This design was run with modified .lib files in place of the original ASAP7 PDK's. Gate delays, capacitances and power were changed (see the excerpt below), so these are not the results of the original ASAP7. The PDK's .lef, .gds and wire RC files are unchanged.

===== src/rtl/crc_pkg.sv =====
// Shared state encoding and CRC constants for the receive-path CRC checker.
package crc_pkg;

    typedef enum logic [1:0] {IDLE, RECV, CHECK} state_t;

    localparam logic [4:0]  CRC5_POLY   = 5'b00101;
    localparam logic [15:0] CRC16_POLY  = 16'h8005;
    localparam logic [4:0]  CRC5_RESID  = 5'b01100;
    localparam logic [15:0] CRC16_RESID = 16'h800D;
    localparam int          CRC5_LEN    = 5;
    localparam int          CRC16_LEN   = 16;

endpackage


===== src/rtl/crc_lfsr.sv =====
// Serial CRC LFSR, MSB is the highest-order term; data enters at the top.
module crc_lfsr #(
    parameter int                 WIDTH = 5,
    parameter logic [WIDTH-1:0]   POLY  = '0
) (
    input  logic             clk,
    input  logic             rst_L,
    input  logic             init,
    input  logic             shift,
    input  logic             inb,
    output logic [WIDTH-1:0] Q
);

    logic fb;

    assign fb = inb ^ Q[WIDTH-1];

    always_ff @(posedge clk or negedge rst_L) begin
        if (!rst_L) begin
            Q <= '1;
        end else if (init) begin
            Q <= '1;
        end else if (shift) begin
            Q <= {Q[WIDTH-2:0], 1'b0} ^ (fb ? POLY : '0);
        end
    end

endmodule


===== src/rtl/crc_check.sv =====
// Receive-side CRC5/CRC16 residual checker between bit unstuffer and deserializer.
// Define CRC_STRIP_EN to drop the CRC field from the outb stream.
module crc_check
    import crc_pkg::*;
#(
    parameter int MAXCRC = 16
) (
    input  logic clk,
    input  logic rst_L,
    input  logic clear,
    input  logic start,
    input  logic pkttype,
    input  logic recving,
    input  logic pause_in,
    input  logic inb,
    output logic outb,
    output logic out_valid,
    output logic done,
    output logic crc_ok,
    output logic crc_err,
    output logic len_err
);

    state_t      state_q, state_d;
    logic        crctype_q, crctype_d;
    logic [4:0]  cnt_q, cnt_d;
    logic        ok_q, ok_d;
    logic        err_q, err_d;
    logic        len_q, len_d;
    logic [4:0]  lfsr5_q;
    logic [15:0] lfsr16_q;
    logic        take;
    logic        lfsr_init;
    logic [4:0]  crc_len;
    logic        short_pkt;
    logic        resid_ok;

    if (MAXCRC < CRC16_LEN) begin : g_bad_depth
        $error("crc_check: MAXCRC must be at least 16");
    end

    // A bit is taken in RECV, or in the IDLE cycle that opens the packet.
    assign take      = ~clear & recving & ~pause_in &
                       ((state_q == RECV) | ((state_q == IDLE) & ~start));
    assign lfsr_init = clear | ((state_q == IDLE) & start);
    assign crc_len   = crctype_q ? 5'(CRC16_LEN) : 5'(CRC5_LEN);
    assign short_pkt = cnt_q < crc_len;
    assign resid_ok  = crctype_q ? (lfsr16_q == CRC16_RESID) : (lfsr5_q == CRC5_RESID);

    crc_lfsr #(.WIDTH(5), .POLY(CRC5_POLY)) u_lfsr5 (
        .clk   (clk),
        .rst_L (rst_L),
        .init  (lfsr_init),
        .shift (take),
        .inb   (inb),
        .Q     (lfsr5_q)
    );

    crc_lfsr #(.WIDTH(16), .POLY(CRC16_POLY)) u_lfsr16 (
        .clk   (clk),
        .rst_L (rst_L),
        .init  (lfsr_init),
        .shift (take),
        .inb   (inb),
        .Q     (lfsr16_q)
    );

    always_comb begin
        state_d   = state_q;
        crctype_d = crctype_q;
        cnt_d     = cnt_q;
        ok_d      = ok_q;
        err_d     = err_q;
        len_d     = len_q;
        if (clear) begin
            state_d = IDLE;
            cnt_d   = '0;
            ok_d    = 1'b0;
            err_d   = 1'b0;
            len_d   = 1'b0;
        end else begin
            case (state_q)
                IDLE: begin
                    if (start) begin
                        crctype_d = pkttype;
                        cnt_d     = '0;
                        ok_d      = 1'b0;
                        err_d     = 1'b0;
                        len_d     = 1'b0;
                    end else if (recving) begin
                        state_d = RECV;
                    end
                end
                RECV: begin
                    // Result is registered on the way into CHECK so it lines up with done.
                    if (!recving) begin
                        state_d = CHECK;
                        len_d   = short_pkt;
                        ok_d    = ~short_pkt & resid_ok;
                        err_d   = short_pkt | ~resid_ok;
                    end
                end
                CHECK:   state_d = IDLE;
                default: state_d = IDLE;
            endcase
            if (take && cnt_q != 5'd31) begin
                cnt_d = cnt_q + 5'd1;
            end
        end
    end

    always_ff @(posedge clk or negedge rst_L) begin
        if (!rst_L) begin
            state_q   <= IDLE;
            crctype_q <= 1'b0;
            cnt_q     <= '0;
            ok_q      <= 1'b0;
            err_q     <= 1'b0;
            len_q     <= 1'b0;
        end else begin
            state_q   <= state_d;
            crctype_q <= crctype_d;
            cnt_q     <= cnt_d;
            ok_q      <= ok_d;
            err_q     <= err_d;
            len_q     <= len_d;
        end
    end

    assign done    = (state_q == CHECK);
    assign crc_ok  = ok_q;
    assign crc_err = err_q;
    assign len_err = len_q;

`ifdef CRC_STRIP_EN
    logic [MAXCRC-1:0] dl_q;

    always_ff @(posedge clk or negedge rst_L) begin
        if (!rst_L) begin
            dl_q <= '0;
        end else if (clear || state_q == CHECK) begin
            dl_q <= '0;
        end else if (take) begin
            dl_q <= {dl_q[MAXCRC-2:0], inb};
        end
    end

    // The tap N-1 holds the bit that now has N newer bits behind it.
    assign outb      = crctype_q ? dl_q[CRC16_LEN-1] : dl_q[CRC5_LEN-1];
    assign out_valid = take & (cnt_q >= crc_len);
`else
    assign outb      = inb;
    assign out_valid = take;
`endif

endmodule


===== config.mk =====
export PLATFORM = asap7
export DESIGN_NAME = crc_check
export DESIGN_NICKNAME = d
export VERILOG_FILES = /design/src/rtl/crc_pkg.sv /design/src/rtl/crc_lfsr.sv /design/src/rtl/crc_check.sv
export SDC_FILE = /design/constraint.sdc
export NUM_CORES = 1
export LEC_CHECK = 0
export BUFFER_PORTS_ARGS = -buffer_cell BUFx3_ASAP7_75t_R
export CAP_MARGIN = 30
export CORE_MARGIN = 2.5
export CORE_UTILIZATION = 35
export CORNER = TC
export DETAILED_ROUTE_END_ITERATION = 10
export GPL_TIMING_DRIVEN = 0
export PLACE_DENSITY = 0.53
export SYNTH_ARGS = -nofsm -noshare
export SYNTH_HDL_FRONTEND = slang
export SYNTH_SLANG_ARGS = --single-unit
export TC_NLDM_LIB_FILES = /design/modified/asap7sc7p5t_AO_RVT_TT_nldm_211120.lib /design/modified/asap7sc7p5t_INVBUF_RVT_TT_nldm_220122.lib /design/modified/asap7sc7p5t_OA_RVT_TT_nldm_211120.lib /design/modified/asap7sc7p5t_SIMPLE_RVT_TT_nldm_211120.lib /design/modified/asap7sc7p5t_SEQ_RVT_TT_nldm_220123.lib

===== constraint.sdc =====
# times in ps, capacitances in fF
create_clock -name clk -period 200 [get_ports clk]
set_input_delay 10 -clock clk [delete_from_list [all_inputs] [get_ports clk]]
set_output_delay 10 -clock clk [all_outputs]
set_load 10 [all_outputs]

===== asap7_excerpts/config.mk =====
# From asap7/config.mk (excerpt)
# A value set with ?= is a default, which the design's own settings replace.
export DONT_USE_CELLS          = *x1p*_ASAP7* *xp*_ASAP7*
export DONT_USE_CELLS          += SDF* ICG*
export IO_PLACER_H             ?= M4
export IO_PLACER_V             ?= M5
export PLACE_DENSITY ?= 0.60
export MIN_ROUTING_LAYER       ?= M2
export MIN_CLK_ROUTING_LAYER   ?= M4
export MAX_ROUTING_LAYER       ?= M7

===== asap7_excerpts/tech.lef =====
# From asap7/lef/asap7_tech_1x_201209.lef (excerpt)
LAYER M1
  TYPE ROUTING ;
  DIRECTION VERTICAL ;
  PITCH 0.036 ;
  WIDTH 0.018 ;
END M1
LAYER M2
  TYPE ROUTING ;
  DIRECTION HORIZONTAL ;
  WIDTH 0.018 ;
  PITCH 0.045 0.036 ;
END M2
LAYER M3
  TYPE ROUTING ;
  DIRECTION VERTICAL ;
  PITCH 0.036 ;
  WIDTH 0.018 ;
END M3
LAYER M4
  TYPE ROUTING ;
  DIRECTION HORIZONTAL ;
  PITCH 0.048 ;
  WIDTH 0.024 ;
END M4
LAYER M5
  TYPE ROUTING ;
  DIRECTION VERTICAL ;
  PITCH 0.048 ;
  WIDTH 0.024 ;
END M5
LAYER M6
  TYPE ROUTING ;
  DIRECTION HORIZONTAL ;
  PITCH 0.064 ;
  WIDTH 0.032 ;
END M6
LAYER M7
  TYPE ROUTING ;
  DIRECTION VERTICAL ;
  PITCH 0.064 ;
  WIDTH 0.032 ;
  TYPE ROUTING ;
  DIRECTION VERTICAL ;
END M7
# From asap7/lef/asap7sc7p5t_28_R_1x_220121a.lef (excerpt)
SITE asap7sc7p5t
  CLASS CORE ;
  SIZE 0.054 BY 0.270 ;
END asap7sc7p5t

===== asap7_excerpts/setRC.tcl =====
# From asap7/setRC.tcl (excerpt)
# Resistance in kohm and capacitance in fF, per um of wire. Final timing uses extracted values instead.
set_layer_rc -layer M2 -resistance 4.62311E-02 -capacitance 1.84542E-01
set_layer_rc -layer M3 -resistance 3.63251E-02 -capacitance 1.53955E-01
set_layer_rc -layer M4 -resistance 2.03083E-02 -capacitance 1.89434E-01
set_layer_rc -layer M5 -resistance 1.93005E-02 -capacitance 1.71593E-01
set_layer_rc -layer M6 -resistance 1.18619E-02 -capacitance 1.76146E-01
set_layer_rc -layer M7 -resistance 1.25311E-02 -capacitance 1.47030E-01
set_wire_rc -signal -resistance 3.23151E-02 -capacitance 1.73323E-01
set_wire_rc -clock -resistance 5.13971E-02 -capacitance 1.44549E-01

===== asap7_excerpts/modified/cells.lib =====
/* modified .lib (not the original values) */
/* Excerpt of the modified library that the flow read. It holds, for a selection of cell families,
   the type with the most instances after synthesis of run 1. It also covers part of the worst setup
   path after synthesis of run 1. Some of that path's arcs have their delay table, with only the
   index points near the path's slews and loads. Where several tables fit an arc's edges, the
   slowest sets its delay; tables that set no delay on this path are left out. The other tables are
   samples, cut to their first index points. All files have the units and conditions of the first.
   Everything else is left out. */
/* /design/modified/asap7sc7p5t_AO_RVT_TT_nldm_211120.lib (modified) */
library (asap7sc7p5t_AO_RVT_TT_nldm_211120) {
  delay_model : table_lookup;
  capacitive_load_unit (1,ff);
  leakage_power_unit : "1pW";
  time_unit : "1ps";
  voltage_unit : "1V";
  input_threshold_pct_fall : 50;
  input_threshold_pct_rise : 50;
  nom_voltage : 0.7;
  output_threshold_pct_fall : 50;
  output_threshold_pct_rise : 50;
  slew_lower_threshold_pct_fall : 10;
  slew_lower_threshold_pct_rise : 10;
  slew_upper_threshold_pct_fall : 90;
  slew_upper_threshold_pct_rise : 90;
  lu_table_template (delay_template_7x7_x1) {
    variable_1 : input_net_transition;
    variable_2 : total_output_net_capacitance;
  }
  power_lut_template (power_template_7x7_x1) {
    variable_1 : input_transition_time;
    variable_2 : total_output_net_capacitance;
  }
  cell (AOI22x1_ASAP7_75t_R) {
    area : 0.1458;
    leakage_power () {
      value : 199.266;
    }
    pin (Y) {
      direction : output;
      function : "(!A1 * !B1) + (!A1 * !B2) + (!A2 * !B1) + (!A2 * !B2)";
      timing () {
        related_pin : "A1";
        timing_sense : negative_unate;
        timing_type : combinational;
        cell_rise (delay_template_7x7_x1) {
          index_1 ("5, 10, 20");
          index_2 ("0.72, 1.44");
          values ( \
            "12.1501, 15.0903", \
            "13.7364, 16.6051", \
            "17.103, 19.992" \
          );
        }
      }
      internal_power () {
        related_pin : "B2";
        when : "(!A1 * !A2 * B1)";
        rise_power (power_template_7x7_x1) {
          index_1 ("5, 10");
          index_2 ("0.72, 1.44");
          values ( \
            "0.474576, 0.479054", \
            "0.465444, 0.470986" \
          );
        }
      }
    }
    pin (A1) {
      direction : input;
      capacitance : 1.04983;
    }
    pin (A2) {
      direction : input;
      capacitance : 1.18136;
    }
    pin (B1) {
      direction : input;
      capacitance : 0.957906;
    }
    pin (B2) {
      direction : input;
      capacitance : 1.09892;
    }
  }
}
/* /design/modified/asap7sc7p5t_INVBUF_RVT_TT_nldm_220122.lib (modified) */
library (asap7sc7p5t_INVBUF_RVT_TT_nldm_211120) {
  lu_table_template (delay_template_7x7_x1) {
    variable_1 : input_net_transition;
    variable_2 : total_output_net_capacitance;
  }
  power_lut_template (power_template_7x7_x1) {
    variable_1 : input_transition_time;
    variable_2 : total_output_net_capacitance;
  }
  cell (BUFx12f_ASAP7_75t_R) {
    area : 0.26244;
    pin (Y) {
      direction : output;
      function : "A";
      timing () {
        related_pin : "A";
        timing_sense : positive_unate;
        timing_type : combinational;
        cell_rise (delay_template_7x7_x1) {
          index_1 ("5, 10, 20");
          index_2 ("5.76, 11.52, 23.04");
          values ( \
            "11.3896, 13.3314, 16.7039", \
            "12.7207, 14.6603, 18.0364", \
            "15.1455, 17.0757, 20.4542" \
          );
        }
      }
    }
    pin (A) {
      direction : input;
      capacitance : 2.34288;
    }
  }
  cell (BUFx3_ASAP7_75t_R) {
    area : 0.08748;
    leakage_power () {
      value : 266.027;
    }
    pin (Y) {
      direction : output;
      function : "A";
    }
    pin (A) {
      direction : input;
      capacitance : 0.62959;
    }
  }
  cell (INVx1_ASAP7_75t_R) {
    area : 0.04374;
    leakage_power () {
      value : 59.8558;
    }
    pin (Y) {
      direction : output;
      function : "!A";
      internal_power () {
        related_pin : "A";
        rise_power (power_template_7x7_x1) {
          index_1 ("5, 10");
          index_2 ("0.72, 1.44");
          values ( \
            "0.108203, 0.111034", \
            "0.103451, 0.106122" \
          );
        }
      }
    }
    pin (A) {
      direction : input;
      capacitance : 0.564134;
    }
  }
  cell (INVx3_ASAP7_75t_R) {
    area : 0.0729;
    pin (Y) {
      direction : output;
      function : "!A";
      timing () {
        related_pin : "A";
        timing_sense : negative_unate;
        timing_type : combinational;
        cell_rise (delay_template_7x7_x1) {
          index_1 ("20, 40, 80");
          index_2 ("2.88, 5.76");
          values ( \
            "9.8383, 13.3309", \
            "13.3244, 18.0994", \
            "18.0155, 24.5777" \
          );
        }
      }
    }
    pin (A) {
      direction : input;
      capacitance : 1.60784;
    }
  }
}
/* /design/modified/asap7sc7p5t_OA_RVT_TT_nldm_211120.lib (modified) */
library (asap7sc7p5t_OA_RVT_TT_nldm_211120) {
  lu_table_template (delay_template_7x7_x1) {
    variable_1 : input_net_transition;
    variable_2 : total_output_net_capacitance;
  }
  cell (OAI21x1_ASAP7_75t_R) {
    area : 0.11664;
    leakage_power () {
      value : 218.533;
    }
    pin (Y) {
      direction : output;
      function : "(!A1 * !A2) + (!B)";
      timing () {
        related_pin : "B";
        timing_sense : negative_unate;
        timing_type : combinational;
        when : "(!A1 * A2)";
        cell_rise (delay_template_7x7_x1) {
          index_1 ("5, 10, 20");
          index_2 ("0.72, 1.44, 2.88");
          values ( \
            "3.47138, 4.35517, 6.1111", \
            "4.48549, 5.44297, 7.16331", \
            "5.93564, 7.24313, 9.3741" \
          );
        }
      }
    }
    pin (A1) {
      direction : input;
      capacitance : 1.20139;
    }
    pin (A2) {
      direction : input;
      capacitance : 1.0287;
    }
    pin (B) {
      direction : input;
      capacitance : 1.35075;
    }
  }
}
/* /design/modified/asap7sc7p5t_SIMPLE_RVT_TT_nldm_211120.lib (modified) */
library (asap7sc7p5t_SIMPLE_RVT_TT_nldm_211120) {
  lu_table_template (delay_template_7x7_x1) {
    variable_1 : input_net_transition;
    variable_2 : total_output_net_capacitance;
  }
  cell (AND2x2_ASAP7_75t_R) {
    area : 0.08748;
    pin (Y) {
      direction : output;
      function : "(A * B)";
      timing () {
        related_pin : "A";
        timing_sense : positive_unate;
        timing_type : combinational;
        cell_fall (delay_template_7x7_x1) {
          index_1 ("10, 20, 40");
          index_2 ("1.44, 2.88, 5.76");
          values ( \
            "14.9902, 17.2181, 20.8347", \
            "17.5395, 19.6867, 23.3279", \
            "22.1215, 24.3306, 28.0075" \
          );
        }
      }
    }
    pin (A) {
      direction : input;
      capacitance : 0.507492;
    }
    pin (B) {
      direction : input;
      capacitance : 0.552638;
    }
  }
  cell (AND3x1_ASAP7_75t_R) {
    area : 0.08748;
    leakage_power () {
      value : 93.7068;
    }
    pin (Y) {
      direction : output;
      function : "(A * B * C)";
    }
    pin (A) {
      direction : input;
      capacitance : 0.619243;
    }
    pin (B) {
      direction : input;
      capacitance : 0.580666;
    }
    pin (C) {
      direction : input;
      capacitance : 0.579904;
    }
  }
  cell (NAND2x1_ASAP7_75t_R) {
    area : 0.08748;
    leakage_power () {
      value : 84.849;
    }
    pin (Y) {
      direction : output;
      function : "(!A) + (!B)";
      timing () {
        related_pin : "B";
        timing_sense : negative_unate;
        timing_type : combinational;
        cell_fall (delay_template_7x7_x1) {
          index_1 ("20, 40, 80");
          index_2 ("0.72, 1.44");
          values ( \
            "10.1136, 12.9777", \
            "12.7747, 16.7302", \
            "15.8213, 21.174" \
          );
        }
      }
    }
    pin (A) {
      direction : input;
      capacitance : 1.22783;
    }
    pin (B) {
      direction : input;
      capacitance : 1.22801;
    }
  }
  cell (NOR2x1_ASAP7_75t_R) {
    area : 0.08748;
    leakage_power () {
      value : 89.4485;
    }
    pin (Y) {
      direction : output;
      function : "(!A * !B)";
      timing () {
        related_pin : "A";
        timing_sense : negative_unate;
        timing_type : combinational;
        cell_rise (delay_template_7x7_x1) {
          index_1 ("5, 10, 20");
          index_2 ("0.72, 1.44");
          values ( \
            "5.88756, 7.66735", \
            "6.84139, 8.63524", \
            "8.3558, 10.3519" \
          );
        }
      }
    }
    pin (A) {
      direction : input;
      capacitance : 0.811102;
    }
    pin (B) {
      direction : input;
      capacitance : 0.823916;
    }
  }
  cell (OR2x2_ASAP7_75t_R) {
    area : 0.08748;
    leakage_power () {
      value : 139.673;
    }
    pin (Y) {
      direction : output;
      function : "(A) + (B)";
    }
    pin (A) {
      direction : input;
      capacitance : 0.425642;
    }
    pin (B) {
      direction : input;
      capacitance : 0.437442;
    }
  }
  cell (OR5x1_ASAP7_75t_R) {
    area : 0.11664;
    pin (Y) {
      direction : output;
      function : "(A) + (B) + (C) + (D) + (E)";
      timing () {
        related_pin : "E";
        timing_sense : positive_unate;
        timing_type : combinational;
        cell_fall (delay_template_7x7_x1) {
          index_1 ("5, 10");
          index_2 ("2.88, 5.76");
          values ( \
            "41.7778, 50.4395", \
            "42.5859, 51.2446" \
          );
        }
      }
    }
    pin (A) {
      direction : input;
      capacitance : 0.433995;
    }
    pin (B) {
      direction : input;
      capacitance : 0.39452;
    }
    pin (C) {
      direction : input;
      capacitance : 0.393125;
    }
    pin (D) {
      direction : input;
      capacitance : 0.393654;
    }
    pin (E) {
      direction : input;
      capacitance : 0.424993;
    }
  }
  cell (TIEHIx1_ASAP7_75t_R) {
    area : 0.04374;
    leakage_power () {
      value : 1.56076;
    }
    pin (H) {
      direction : output;
      function : "1";
    }
  }
  cell (XNOR2x2_ASAP7_75t_R) {
    area : 0.16038;
    leakage_power () {
      value : 295.671;
    }
    pin (Y) {
      direction : output;
      function : "(A * B) + (!A * !B)";
      timing () {
        related_pin : "A";
        timing_sense : positive_unate;
        timing_type : combinational;
        when : "B";
        cell_rise (delay_template_7x7_x1) {
          index_1 ("5, 10, 20");
          index_2 ("1.44, 2.88");
          values ( \
            "18.769, 21.9366", \
            "19.7586, 22.9258", \
            "21.6855, 24.8422" \
          );
        }
      }
    }
    pin (A) {
      direction : input;
      capacitance : 0.797577;
    }
    pin (B) {
      direction : input;
      capacitance : 0.771085;
    }
  }
}
/* /design/modified/asap7sc7p5t_SEQ_RVT_TT_nldm_220123.lib (modified) */
library (asap7sc7p5t_SEQ_RVT_TT_nldm_220123) {
  lu_table_template (delay_template_7x7) {
    variable_1 : input_net_transition;
    variable_2 : total_output_net_capacitance;
  }
  power_lut_template (passive_power_template_7x1) {
    variable_1 : input_transition_time;
  }
  cell (DFFASRHQNx1_ASAP7_75t_R) {
    area : 0.37908;
    leakage_power () {
      value : 455.917;
    }
    pin (QN) {
      direction : output;
      function : "IQN";
      timing () {
        related_pin : "CLK";
        timing_sense : non_unate;
        timing_type : rising_edge;
        cell_fall (delay_template_7x7) {
          index_1 ("5, 10, 20");
          index_2 ("0.72, 1.44, 2.88, 5.76");
          values ( \
            "35.0519, 38.9491, 45.0348, 54.0324", \
            "36.1986, 40.1048, 46.1934, 55.1909", \
            "38.4481, 42.3553, 48.4452, 57.4443" \
          );
        }
      }
    }
    pin (CLK) {
      direction : input;
      capacitance : 0.573995;
      internal_power () {
        when : "(!D * !RESETN * !SETN * !QN)";
        rise_power (passive_power_template_7x1) {
          index_1 ("5, 10");
          values ( \
            "0.269684, 0.266749" \
          );
        }
      }
    }
    pin (D) {
      direction : input;
      capacitance : 0.696482;
    }
    pin (RESETN) {
      direction : input;
      capacitance : 0.91734;
    }
    pin (SETN) {
      direction : input;
      capacitance : 1.33852;
    }
    ff (IQN,IQNN) {
      clear : "!SETN";
      clocked_on : "CLK";
      next_state : "!D";
      preset : "!RESETN";
    }
  }
}

Results with the modified .lib:
# --- The excerpt's cells in the synthesized netlist of run 1 ---
synth_cell_usage:
  columns: ["cell", "count", "area_um2"]
  rows:
  - ["DFFASRHQNx1", 32, 12.131]
  - ["AOI22x1", 20, 2.916]
  - ["INVx1", 13, 0.569]
  - ["AND3x1", 6, 0.525]
  - ["NAND2x1", 6, 0.525]
  - ["AND2x2", 5, 0.437]
  - ["NOR2x1", 5, 0.437]
  - ["XNOR2x2", 3, 0.481]
  - ["OAI21x1", 3, 0.350]
  - ["OR2x2", 3, 0.262]
  - ["BUFx3", 2, 0.175]
  - ["BUFx12f", 1, 0.262]
  - ["OR5x1", 1, 0.117]
  - ["INVx3", 1, 0.073]
  - ["TIEHIx1", 1, 0.044]
  - ["other types (15)", 37, 4.155]
  - ["total", 139, 23.459]

# --- Worst setup path after synthesis of run 1, arc by arc ---
# No wires, ideal clock.
synth_launch:
  path_kind: "register to register"
  launch_clk_at_ps: 0.0
synth_arcs:
  columns: ["cell", "pins", "edges", "input_transition_ps", "fanout", "output_load_fF", "arc_delay_ps", "t_out_ps"]
  rows:
  - ["DFFASRHQNx1", "CLK -> QN", "rise -> fall", 0.0, 4, 2.65, 42.9, 42.9]
  - ["AND2x2", "A -> Y", "fall -> fall", 24.5, 3, 1.55, 18.7, 61.7]
  - ["OR5x1", "E -> Y", "fall -> fall", 7.3, 4, 3.44, 43.8, 105.5]
  - ["INVx3", "A -> Y", "fall -> rise", 25.6, 3, 3.67, 11.9, 117.4]
  - ["BUFx12f", "A -> Y", "rise -> rise", 13.5, 10, 10.05, 15.0, 132.4]
  - ["BUFx4f", "A -> Y", "rise -> rise", 9.6, 10, 11.67, 20.7, 153.0]
  - ["NAND2x1", "B -> Y", "rise -> fall", 22.1, 1, 1.35, 13.0, 166.0]
  - ["OAI21x1", "B -> Y", "fall -> rise", 15.1, 1, 0.70, 5.2, 171.2]
synth_path_end:
  arrival_time_ps: 171.2
  required_ps: 186.2
  slack_ps: 14.9

Results with the modified .lib:
==> results of run 1 <==
[cells by family after synthesis]
kind of cell	Yosys count
AOI/OAI and AO/OA	43
and+or+nand+nor	37
DFF	32
buffers and inverters	21
xor gates and xnor gates	5
other	1
[placed cells by master, fill, tap and decap left out, drive strengths merged, types with 2 or more instances in the layout]
cell type and count:
BUF 35, DFFASRHQN 32, TIEHI 32, AOI22 20, INV 16, AO21 7, NAND2 6, AND3 6
AOI21 6, AND2 5, NOR2 5, AND5 5, XNOR2 3, OR2 3, OA21 3, AND4 3
OAI21 3, XOR2 2, OR3 2
[worst max-delay path: stages, from the launching register on]
cell and delay, ps:
DFFASRHQNx1_ASAP7_75t_R 44, AND2x2_ASAP7_75t_R 17, OR5x1_ASAP7_75t_R 41, INVx3_ASAP7_75t_R 15, NOR2x1_ASAP7_75t_R 11, BUFx3_ASAP7_75t_R 23, AOI22x1_ASAP7_75t_R 20
[per-stage QoR]
stage / worst slack, ps / area [µm²] / hold WS (ps) / total power, W / instances
final: 9.952 / 28.88 / 2.320 / 0.0003186 / 258
after floorplan: 14.93 / 24.82 / -7.867 / 0.0001938 / 170
after global routing: 2.993 / 28.88 / 1.154 / 0.0003303 / 258
after CTS: 6.162 / 29.03 / 0.7345 / 0.0003221 / 259
after detailed placement: 1.217 / 27.64 / 24.49 / 0.0002085 / 241
after global placement: 3.205 / 27.64 / 24.13 / 0.0002081 / 241
[registers in the layout, indices dropped and copies added (netlist names)]
| name | count |
|---|---|
| u_lfsr16.Q | 16 |
| cnt_q | 5 |
| u_lfsr5.Q | 5 |
| state_q | 2 |
| crc_err | 1 |
| crc_ok | 1 |
| crctype_q | 1 |
| len_err | 1 |
[area by class of cell]
| cell class | count | area (µm²) |
|---|---|---|
| Inverter | 14 | 0.6415 |
| Fill cell | 335 | 34.54 |
| Buffer | 5 | 0.4374 |
| Multi-Input combinational cell | 85 | 9.798 |
| Tap cell | 58 | 1.691 |
| Sequential cell | 32 | 12.13 |
| Tie cell | 32 | 1.400 |
| Clock inverter | 2 | 0.08748 |
| Clock buffer | 6 | 0.5103 |
| Timing Repair Buffer | 24 | 2.187 |
[routing by layer]
layer	share of wire	wire, µm
M2	0.41	190
M3	0.47	215
M4	0.070	32
M5	0.041	19
M6	0	0
M7	0	0
[power groups by stage]
| stage | clock, W | sequential (W) | combinational [W] |
|---|---|---|---|
| floorplan | 0 | 0.000159 | 0.0000344 |
| global placement | 0 | 0.000160 | 0.0000480 |
| detailed placement | 0 | 0.000160 | 0.0000484 |
| CTS | 0.000115 | 0.000155 | 0.0000520 |
| global route | 0.000121 | 0.000155 | 0.0000542 |
| finish | 0.000112 | 0.000155 | 0.0000515 |
[what timing repair did]
action                                 in CTS  in global routing
gates resized for setup                     2                  1
setup endpoints to repair                   3                  1
hold buffers                                6                  0
setup buffers                               5                  0
pin swaps                                   1                  2
endpoints found under the hold margin      16                  0
[final timing paths]
check | cells after the start | end | startpoint | slack, ps
min in group asynchronous | 2 | len_err$_DFFE_PN0P_ | rst_L | 3
max in group asynchronous | 2 | u_lfsr5.Q[4]$_DFFE_PN1P_ | rst_L | 151
setup / recovery | 6 | u_lfsr16.Q[9]$_DFFE_PN1P_ | state_q[0]$_DFFE_PN0P_ | 10
hold / removal | 4 | state_q[0]$_DFFE_PN0P_ | start | 2
setup reg to reg | 6 | u_lfsr16.Q[9]$_DFFE_PN1P_ | state_q[0]$_DFFE_PN0P_ | 10
hold reg to reg | 1 | crc_err$_DFFE_PN0P_ | crc_err$_DFFE_PN0P_ | 37
==> results.sh, run 1 <==
export IMPL_status="complete, no violations"
export IMPL_final_setup_skew_ps=4.050
export IMPL_globalRouteOverflowTotal=0
export IMPL_synth_compound_gate_area_share=0.2356
export IMPL_timing_max_cap_violations=0
export IMPL_placement_io_buffers=13
export IMPL_pwr_share_seq=0.487
export IMPL_antenna_violating_nets_post_route=0
export IMPL_area_growth_syn_to_layout_pct=23.12
export IMPL_clock_path_buffers=2
export IMPL_most_frequently_used_cell_type_in_the_post_synthesis_netlist="DFFASRHQNx1_ASAP7_75t_R"
export IMPL_power_switching_w=0.0001083
export IMPL_routed_via_density=6.221
export IMPL_synth_top_cells_by_count="DFFASRHQNx1_ASAP7_75t_R, AOI22x1_ASAP7_75t_R, INVx1_ASAP7_75t_R"
export IMPL_violation_count_after_the_first_detailed_route_iteration=49
export IMPL_grt_usage=0.03263
export IMPL_grtUsagem2=0.07277
export IMPL_global_route_usage_m4=0.01344
export IMPL_dominantRegCellSynth="DFFASRHQNx1_ASAP7_75t_R"
export IMPL_post_drt_wl_per_cell_um=1.775
export IMPL_clock_tree_htree_level_count=2
export IMPL_hold_class="input port to flop"
export IMPL_average_size_of_a_mapped_cell_um2=0.1688
export IMPL_grt_setup_unrepaired="no"
export IMPL_hpwlAfterDp_um=328.4
export IMPL_synth_cell_type_count=30
export IMPL_root_buffer="BUFx2_ASAP7_75t_R"
export IMPL_yosys_area_share_adder=0
export IMPL_setup_viol_count_final=0
export IMPL_place_gp_congestion=0.5346
export IMPL_core_area_um2=63.42
export IMPL_vias_post_dr=1605
export IMPL_worst_endpoint_arrival_ps=215
export IMPL_synth_ff_latch_count=32
export IMPL_async_reset_ff_frac=1.000
export IMPL_post_synth_instance_area_um2=23.46
export IMPL_internal_power_w=0.0002103
export IMPL_vdd_ir_drop_max_v=0.002849
export IMPL_syn_warnings=1
export IMPL_power_share_switching=0.3399
export IMPL_grt_start_max_net_pins=33
export IMPL_row_count=29
export IMPL_cts_tree="built"
export IMPL_report_final_hold_viol_count=0
export IMPL_cellLeakagePower_nw=26.61
export IMPL_global_routing_s_busiest_layer="M2"
export IMPL_detail_route_wirelength_um=458
export IMPL_critPathCaptureType="flop"
export IMPL_pwr_share_clk=0.352
export IMPL_final_slew_viol_count=0
export IMPL_cts_inserted_buffers=5
export IMPL_post_synthesis_xor_xnor_area_fraction=0.03418
export IMPL_number_of_global_route_vias_before_repair=1500
export IMPL_detail_route_first_pass_iterations=2
export IMPL_clock_sink_count=32
export IMPL_relSlewSlack=0.6568
export IMPL_syn_instance_count=139
export IMPL_layout_core_utilization=0.4554
export IMPL_fin_crit_ps=190.0
export IMPL_main_combinational_cell_family_by_area_after_synthesis="compound AO/OA/AOI/OAI gates"
export IMPL_die_height_um=13.19
export IMPL_total_die_area_um2=173.9
export IMPL_path_class="flop to flop"
export IMPL_layout_drive_gt1_share=0.2700
export IMPL_critPathMaxFanout=10
export IMPL_post_synth_and_or_nand_nor_area_fraction=0.1479
export IMPL_areal_power_density_over_the_cells_mw_per_mm2=11030
export IMPL_worst_endpoint_required_ps=225
export IMPL_synth_top_area_frac=0.5171
export IMPL_yosys_area_top_type="DFFASRHQNx1_ASAP7_75t_R"
export IMPL_clk_latency_ps=38
export IMPL_io_pin_count=14
export IMPL_die_x_um=13.19
export IMPL_synth_top_cells_by_area="DFFASRHQNx1_ASAP7_75t_R, AOI22x1_ASAP7_75t_R, AOI21x1_ASAP7_75t_R, AO21x1_ASAP7_75t_R, AND5x1_ASAP7_75t_R"
export IMPL_combinationalPowerShare=0.161
export IMPL_tightestPinTransition_ps=109.8
export IMPL_drc=0
export IMPL_fin_crit_sh=0.9502
export IMPL_synth_seq_area_share=0.5171
export IMPL_finalNetCount=207
export IMPL_grt_m3_usage=0.06023
export IMPL_grt_pass1_wl_um=748
export IMPL_fmax_mhz=5262
export IMPL_fin_tns_setup_ps=0
export IMPL_worst_setup_path_start_kind="flop"
export IMPL_clkTransAtPathRegs_ps=26
export IMPL_antenna_diode_count=0
export IMPL_floorplan_initialDensity=0.3699
(Power assumes the default switching activity.)
==> run 2: changes to the inputs <==
--- a/config.mk
+++ b/config.mk
@@ -11,4 +11,5 @@
 export CORE_UTILIZATION = 35
 export CORNER = TC
+export CTS_BUF_LIST = BUFx8_ASAP7_75t_R
 export DETAILED_ROUTE_END_ITERATION = 10
 export GPL_TIMING_DRIVEN = 0
==> constraint.sdc (replaced) <==
# times in ps, capacitances in fF
create_clock -name clk -period 200 [get_ports clk]
set_input_delay 10 -clock clk [delete_from_list [all_inputs] [get_ports clk]]
set_output_delay 10 -clock clk [all_outputs]
set_load 2 [all_outputs]
Results with the modified .lib:
==> run 2 against run 1 <==
Effect of this change: global-route usage is essentially flat; clock skew shrank 2.3 ps; worst setup slack lost 4.0 ps; fmax shrank 2.0%; clock power grew 46%; flip-flop and latch count is the same; via count grew 1.4%; critical endpoint unchanged; first-iteration DRC count shrank 31%; utilization grew 1.4 points.
==> results.sh, run 2 (same netlist as run 1, synthesis figures left out) <==
export IMPL_grt_usage=0.03228
export IMPL_m4WireLength_um=33
export IMPL_hpwlAfterDp_um=328.4
export IMPL_wl_on_m2_um=189
export IMPL_fin_crit_sh=0.9701
export IMPL_number_of_global_route_vias_before_repair=1494
export IMPL_die_x_um=13.19
export IMPL_fmax_mhz=5154
export IMPL_final_slew_viol_count=0
export IMPL_layout_drive_gt1_share=0.2878
export IMPL_relSlewSlack=0.6554
export IMPL_clock_sink_count=32
export IMPL_worst_setup_path_start_kind="flop"
export IMPL_min_path_cells=3
export IMPL_hold_class="input port to flop"
export IMPL_worst_r2r_path_depth=7
export IMPL_wl_m3_um=213
export IMPL_post_cts_resized_instances=0
export IMPL_areal_power_density_over_the_cells_mw_per_mm2=12450
export IMPL_cellLeakagePower_nw=28.92
export IMPL_antenna_diode_count=0
export IMPL_clock_tree_htree_level_count=2
export IMPL_total_die_area_um2=173.9
export IMPL_clock_path_buffers=2
export IMPL_status="complete, no violations"
export IMPL_cts_tree="built"
export IMPL_die_height_um=13.19
export IMPL_critPathCaptureType="flop"
export IMPL_postPlaceCellArea_um2=27.64
export IMPL_report_final_hold_viol_count=0
export IMPL_root_buffer="BUFx8_ASAP7_75t_R"
export IMPL_timing_max_cap_violations=0
export IMPL_post_drt_wl_per_cell_um=1.730
export IMPL_clk_latency_ps=35
export IMPL_worst_endpoint_required_ps=220
export IMPL_grt_pass1_wl_um=737
export IMPL_filler_cell_count=333
export IMPL_setup_viol_count_final=0
export IMPL_biggest_registers_after_layout="u_lfsr16.Q: 16 flops, cnt_q: 5 flops, u_lfsr5.Q: 5 flops"
export IMPL_detail_route_first_pass_iterations=2
export IMPL_final_setup_skew_ps=1.720
export IMPL_floorplan_initialDensity=0.3699
export IMPL_cts_inserted_buffers=5
export IMPL_path_class="flop to flop"
export IMPL_core_area_um2=63.42
export IMPL_drc=0
export IMPL_violation_count_after_the_first_detailed_route_iteration=34
export IMPL_largest_register="u_lfsr16.Q"
export IMPL_io_pin_count=14
export IMPL_post_layout_total_power_w=0.0003706
export IMPL_place_gp_congestion=0.5346
export IMPL_finalNetCount=212
export IMPL_finalInstanceArea_um2=29.77
export IMPL_fin_crit_ps=194.0
export IMPL_worst_endpoint_arrival_ps=214
export IMPL_vias_post_dr=1628
export IMPL_antenna_violating_nets_post_route=0
export IMPL_globalRouteOverflowTotal=0
export IMPL_layout_cells_most_common_list="DFFASRHQNx1_ASAP7_75t_R, TIEHIx1_ASAP7_75t_R, BUFx3_ASAP7_75t_R"
export IMPL_row_count=29
export IMPL_tightestPinTransition_ps=110.3
export IMPL_routed_via_density=6.190
export IMPL_vdd_ir_drop_max_v=0.003895
export IMPL_grt_start_max_net_pins=33
export IMPL_clkTransAtPathRegs_ps=11
export IMPL_area_growth_syn_to_layout_pct=26.91
export IMPL_flip_flop_count_of_the_largest_register_all_copies_and_words_added=16
export IMPL_placement_io_buffers=13
export IMPL_critPathMaxFanout=10
export IMPL_detail_route_wirelength_um=455
## run 2: cell types whose count changed in the layout (fill, tap and decap cells not counted), sizes merged
| cell | previous run | this run |
|---|---|---|
| BUF | 35 | 39 |
| INV | 16 | 17 |
## run 2: final cells by class
class                   instances  area (µm²)  share of cell area
flip-flops and latches         32       12.13              0.4074
multi-input cells              85       9.798              0.3291
repair buffers                 28       2.391             0.08031
well taps                      58       1.691             0.05681
tie cells                      32       1.400             0.04701
clock buffers                   5      0.8748             0.02938
plain buffers                   6      0.6998             0.02351
inverters                      14      0.6415             0.02155
clock inverters                 3      0.1458            0.004897
## run 2: worst max-delay path: stages (launching register included)
cell and delay, ps:
DFFASRHQNx1_ASAP7_75t_R 40, AND2x2_ASAP7_75t_R 18, OR5x1_ASAP7_75t_R 41, INVx3_ASAP7_75t_R 12, BUFx3_ASAP7_75t_R 13, NOR2x1_ASAP7_75t_R 7, BUFx3_ASAP7_75t_R 23, AOI22x1_ASAP7_75t_R 20
## run 2: path summary, 6_finish.rpt
kind / from / to / slack (ps)
worst max-delay path: state_q[0]$_DFFE_PN0P_ / u_lfsr16.Q[9]$_DFFE_PN1P_ / 6
worst min-delay path: clear / state_q[1]$_DFFE_PN0P_ / 2
worst max register to register: state_q[0]$_DFFE_PN0P_ / u_lfsr16.Q[9]$_DFFE_PN1P_ / 6
worst min register to register: crc_err$_DFFE_PN0P_ / crc_err$_DFFE_PN0P_ / 38
max in group asynchronous: rst_L / u_lfsr5.Q[1]$_DFFE_PN1P_ / 148
min in group asynchronous: rst_L / len_err$_DFFE_PN0P_ / 10
## run 2: stage by stage
stage,setup TNS [ps],cells,util,hold WS [ps],worst slack [ps]
2_1_floorplan,0,170,-,-7.867,14.93
3_3_place_gp,0,241,0.4359,24.13,3.205
3_5_place_dp,0,241,0.4359,24.49,1.217
4_1_cts,0,254,0.4570,1.214,7.690
5_1_grt,-0.6251,263,0.4694,3.283,-0.6251
6_report,0,263,0.4694,1.656,5.980
## run 2: metal layers
metal	global-route usage	share of wire
M7	0	0
M4	0.01456	0.073
M5	0.01255	0.040
M6	0	0
M3	0.05938	0.47
M2	0.07139	0.42
## run 2: timing repair
item | 4_1_cts | 5_1_grt
setup buffers | 2 | 9
hold buffers | 4 | 0
cloned | 0 | 0
hold endpoints to repair | 5 | 0
setup endpoints to repair | 1 | 1
pin swaps | 1 | 1
## run 2: report_power, final
| part | total [W] | switching [W] | internal, W |
|---|---|---|---|
| clock | 0.000164 | 0.0000741 | 0.0000898 |
| sequential | 0.000157 | 0.00000420 | 0.000153 |
| combinational | 0.0000496 | 0.0000305 | 0.0000190 |
| total | 0.000371 | 0.000109 | 0.000262 |
==> run 3: changes to the inputs <==
SLEW_MARGIN = 15   (was default)
SYNTH_HIERARCHICAL = 1   (was default)
SYNTH_MINIMUM_KEEP_SIZE = 0   (was default)
Results with the modified .lib:
==> run 3 against run 2 <==
Effect of this change: the run now ends with negative setup slack unresolved; clock power increased by 4%; global-route usage is 0.15 points lower; worst setup slack worse by 12 ps; synthesized cell count is 38% higher; largest power group unchanged.
==> results.sh, run 3 <==
export IMPL_row_count=31
export IMPL_largest_register="u_lfsr16/Q"
export IMPL_cellLeakagePower_nw=36.05
export IMPL_place_gp_congestion=0.5094
export IMPL_tightestPinTransition_ps=113.1
export IMPL_vdd_ir_drop_max_v=0.003771
export IMPL_grt_pass1_wl_um=763
export IMPL_worstPathCellList="INVx1 -> OR4x1 -> OR5x1 -> OR5x1 -> AO22x2 -> AO32x1"
export IMPL_worst_endpoint_arrival_ps=237
export IMPL_report_final_hold_viol_count=0
export IMPL_grt_usage=0.03083
export IMPL_cts_inserted_buffers=5
export IMPL_clock_tree_htree_level_count=2
export IMPL_critPathMaxFanout=3
export IMPL_pre_cts_setup_slack_ps=-16.59
export IMPL_post_layout_total_power_w=0.0003745
export IMPL_relSlewSlack=0.6466
export IMPL_synth_top_area_frac=0.4532
export IMPL_fmax_mhz=4855
export IMPL_synth_cell_type_count=32
export IMPL_total_die_area_um2=188.9
export IMPL_cpLargestDelayFamily="simple AND/OR/NAND/NOR gates"
export IMPL_failed_checks="negative setup slack"
export IMPL_globalRouteOverflowTotal=0
export IMPL_fin_cells=316
export IMPL_post_synth_instance_area_um2=26.77
export IMPL_dp_cells=296
export IMPL_floorplan_initialDensity=0.3679
export IMPL_syn_warnings=34
export IMPL_number_of_global_route_vias_before_repair=1586
export IMPL_setup_viol_count_final=2
export IMPL_crit_path_top_delay_cell="DFFASRHQNx1_ASAP7_75t_R"
export IMPL_grt_setup_unrepaired="yes"
export IMPL_syn_instance_count=192
export IMPL_synth_seq_area_share=0.4532
export IMPL_timing_critical_path_mode_cell="OR5x1_ASAP7_75t_R"
export IMPL_root_buffer="BUFx8_ASAP7_75t_R"
export IMPL_filler_cell_count=397
export IMPL_most_frequently_used_cell_type_in_the_post_synthesis_netlist="INVx1_ASAP7_75t_R"
export IMPL_synth_top_cells_by_area="DFFASRHQNx1_ASAP7_75t_R, AO21x1_ASAP7_75t_R, INVx1_ASAP7_75t_R, NAND2x1_ASAP7_75t_R, AND2x2_ASAP7_75t_R"
export IMPL_buffers_plus_inverters_on_the_worst_setup_path=1
export IMPL_power_switching_w=0.0001122
export IMPL_clock_sink_count=32
export IMPL_post_drt_wl_per_cell_um=1.449
export IMPL_final_slew_viol_count=0
export IMPL_area_growth_syn_to_layout_pct=24.45
export IMPL_pwr_share_seq=0.414
export IMPL_io_pin_count=14
export IMPL_hold_class="input port to flop"
export IMPL_clk_latency_ps=35
export IMPL_power_share_switching=0.2997
export IMPL_yosys_area_top_type="DFFASRHQNx1_ASAP7_75t_R"
export IMPL_async_reset_ff_frac=1.000
export IMPL_clock_path_buffers=2
export IMPL_layout_commonest_cell="INVx1_ASAP7_75t_R"
export IMPL_die_x_um=13.75
export IMPL_internal_power_w=0.0002622
export IMPL_synth_top_cells_by_count="INVx1_ASAP7_75t_R, DFFASRHQNx1_ASAP7_75t_R, AO21x1_ASAP7_75t_R"
export IMPL_pwr_share_clk=0.453
export IMPL_detail_route_wirelength_um=458
export IMPL_hpwlAfterDp_um=327.8
export IMPL_die_height_um=13.75
export IMPL_status="finished with violations"
export IMPL_fin_crit_sh=1.030
export IMPL_placement_io_buffers=13
export IMPL_antenna_diode_count=0
export IMPL_core_area_um2=72.77
export IMPL_timing_max_cap_violations=0
export IMPL_detail_route_first_pass_iterations=2
export IMPL_final_setup_skew_ps=2.086
export IMPL_drc=0
export IMPL_dominantRegCellSynth="DFFASRHQNx1_ASAP7_75t_R"
export IMPL_biggest_registers_after_layout="u_lfsr16/Q: 16 flops, cnt_q: 5 flops, u_lfsr5/Q: 5 flops"
export IMPL_fin_crit_ps=206.0
export IMPL_hold_slack_ps=2.461
export IMPL_violation_count_after_the_first_detailed_route_iteration=38
export IMPL_average_size_of_a_mapped_cell_um2=0.1394
export IMPL_synth_ff_latch_count=32
export IMPL_antenna_violating_nets_post_route=0
export IMPL_routed_via_density=5.342
export IMPL_layout_cells_most_common_list="INVx1_ASAP7_75t_R, DFFASRHQNx1_ASAP7_75t_R, TIEHIx1_ASAP7_75t_R"
export IMPL_vias_post_dr=1688
export IMPL_worst_setup_path_start_kind="flop"
export IMPL_path_class="flop to flop"
export IMPL_combinationalPowerShare=0.133
export IMPL_cts_tree="built"
export IMPL_flip_flop_count_of_the_largest_register_all_copies_and_words_added=16
export IMPL_worst_endpoint_required_ps=231
export IMPL_finalNetCount=261
export IMPL_layout_setup_ws_ps=-5.987
export IMPL_critPathCaptureType="flop"
export IMPL_areal_power_density_over_the_cells_mw_per_mm2=11240
export IMPL_clkTransAtPathRegs_ps=12
export IMPL_grt_start_max_net_pins=33
export IMPL_critPathMaxStageDelay_ps=43
export IMPL_layout_core_utilization=0.4578
export IMPL_layout_drive_gt1_share=0.3661
-- run 3: changes by cell type after synthesis, sizes merged, moves of 4 or more --
cell and delta:
AOI21 -6, NAND2 +15, AND3 -4, XNOR2 +4, AOI22 -20, INV +27, AO21 +22, AND2 +15
AND5 -4
-- run 3: worst reg2reg max path, stage by stage, from the launching register on --
cell and delay (ps):
DFFASRHQNx1_ASAP7_75t_R 43, INVx1_ASAP7_75t_R 8, OR4x1_ASAP7_75t_R 27, OR5x1_ASAP7_75t_R 34, OR5x1_ASAP7_75t_R 29, AO22x2_ASAP7_75t_R 30
AO32x1_ASAP7_75t_R 32
-- run 3: cell type report --
| cell class | count | area (µm²) | area share |
|---|---|---|---|
| flip-flops and latches | 32 | 12.13 | 0.3641 |
| multi-input cells | 108 | 11.77 | 0.3532 |
| repair buffers | 26 | 2.216 | 0.06652 |
| inverters | 41 | 1.895 | 0.05689 |
| well taps | 62 | 1.808 | 0.05427 |
| tie cells | 32 | 1.400 | 0.04201 |
| plain buffers | 7 | 1.021 | 0.03063 |
| clock buffers | 5 | 0.8748 | 0.02626 |
| clock inverters | 3 | 0.2041 | 0.006127 |
-- run 3: logic make-up (layout without fill, tap and decap cells) --
group / Yosys count / in the layout / synth area share
xor+xnor: 7 / 7 / 0.04357
compound gates: 41 / 41 / 0.1536
other cells: 3 / 32 / 0.004902
buf+inv: 49 / 82 / 0.1089
flops: 32 / 32 / 0.4532
simple gates: 60 / 60 / 0.2358
-- run 3: per-layer routing --
| metal | routed length [µm] | part of all wire | up-vias | GRT usage |
|---|---|---|---|---|
| M5 | 12 | 0.026 | 0 | 0.01008 |
| M7 | 0 | 0 | - | 0 |
| M2 | 191 | 0.42 | 946 | 0.06577 |
| M3 | 222 | 0.48 | 43 | 0.05875 |
| M1 | - | - | 684 | - |
| M6 | 0 | 0 | 0 | 0 |
| M4 | 31 | 0.068 | 15 | 0.01588 |
-- run 3: worst paths after layout --
path,end,startpoint,slack (ps),cells after the start
worst max-delay path,crc_err$_DFFE_PN0P_,u_lfsr16/Q[12]$_DFFE_PN1P_,-6,6
worst min-delay path,crctype_q$_DFFE_PN0P_,pkttype,2,3
worst max register to register,crc_err$_DFFE_PN0P_,u_lfsr16/Q[12]$_DFFE_PN1P_,-6,6
worst min register to register,crc_ok$_DFFE_PN0P_,crc_ok$_DFFE_PN0P_,37,1
max in group asynchronous,u_lfsr5/Q[2]$_DFFE_PN1P_,rst_L,146,2
min in group asynchronous,cnt_q[0]$_DFFE_PN0P_,rst_L,9,2
-- run 3: timing repair --
action	in CTS	in global routing
resized for setup	1	4
hold endpoints to repair	1	3
hold buffers	3	1
pin swaps	3	4
endpoints found under the setup margin	12	12
setup buffers	5	4
cloned	0	0
-- run 3: power by group through the flow --
stage / sequential, W / clock, W / combinational, W
after floorplan: 0.000157 / 0 / 0.0000327
after global placement: 0.000158 / 0 / 0.0000470
after detailed placement: 0.000158 / 0 / 0.0000469
after CTS: 0.000155 / 0.000174 / 0.0000496
after global routing: 0.000155 / 0.000181 / 0.0000529
final: 0.000155 / 0.000170 / 0.0000500
-- run 3: through the flow --
step                setup TNS, ps  cell area [µm²]
floorplan                  -30.43            28.29
global placement           -158.9            31.23
detailed placement         -160.8            31.23
CTS                        -6.834            32.99
global route               -20.04            33.32
finish                     -10.12            33.32
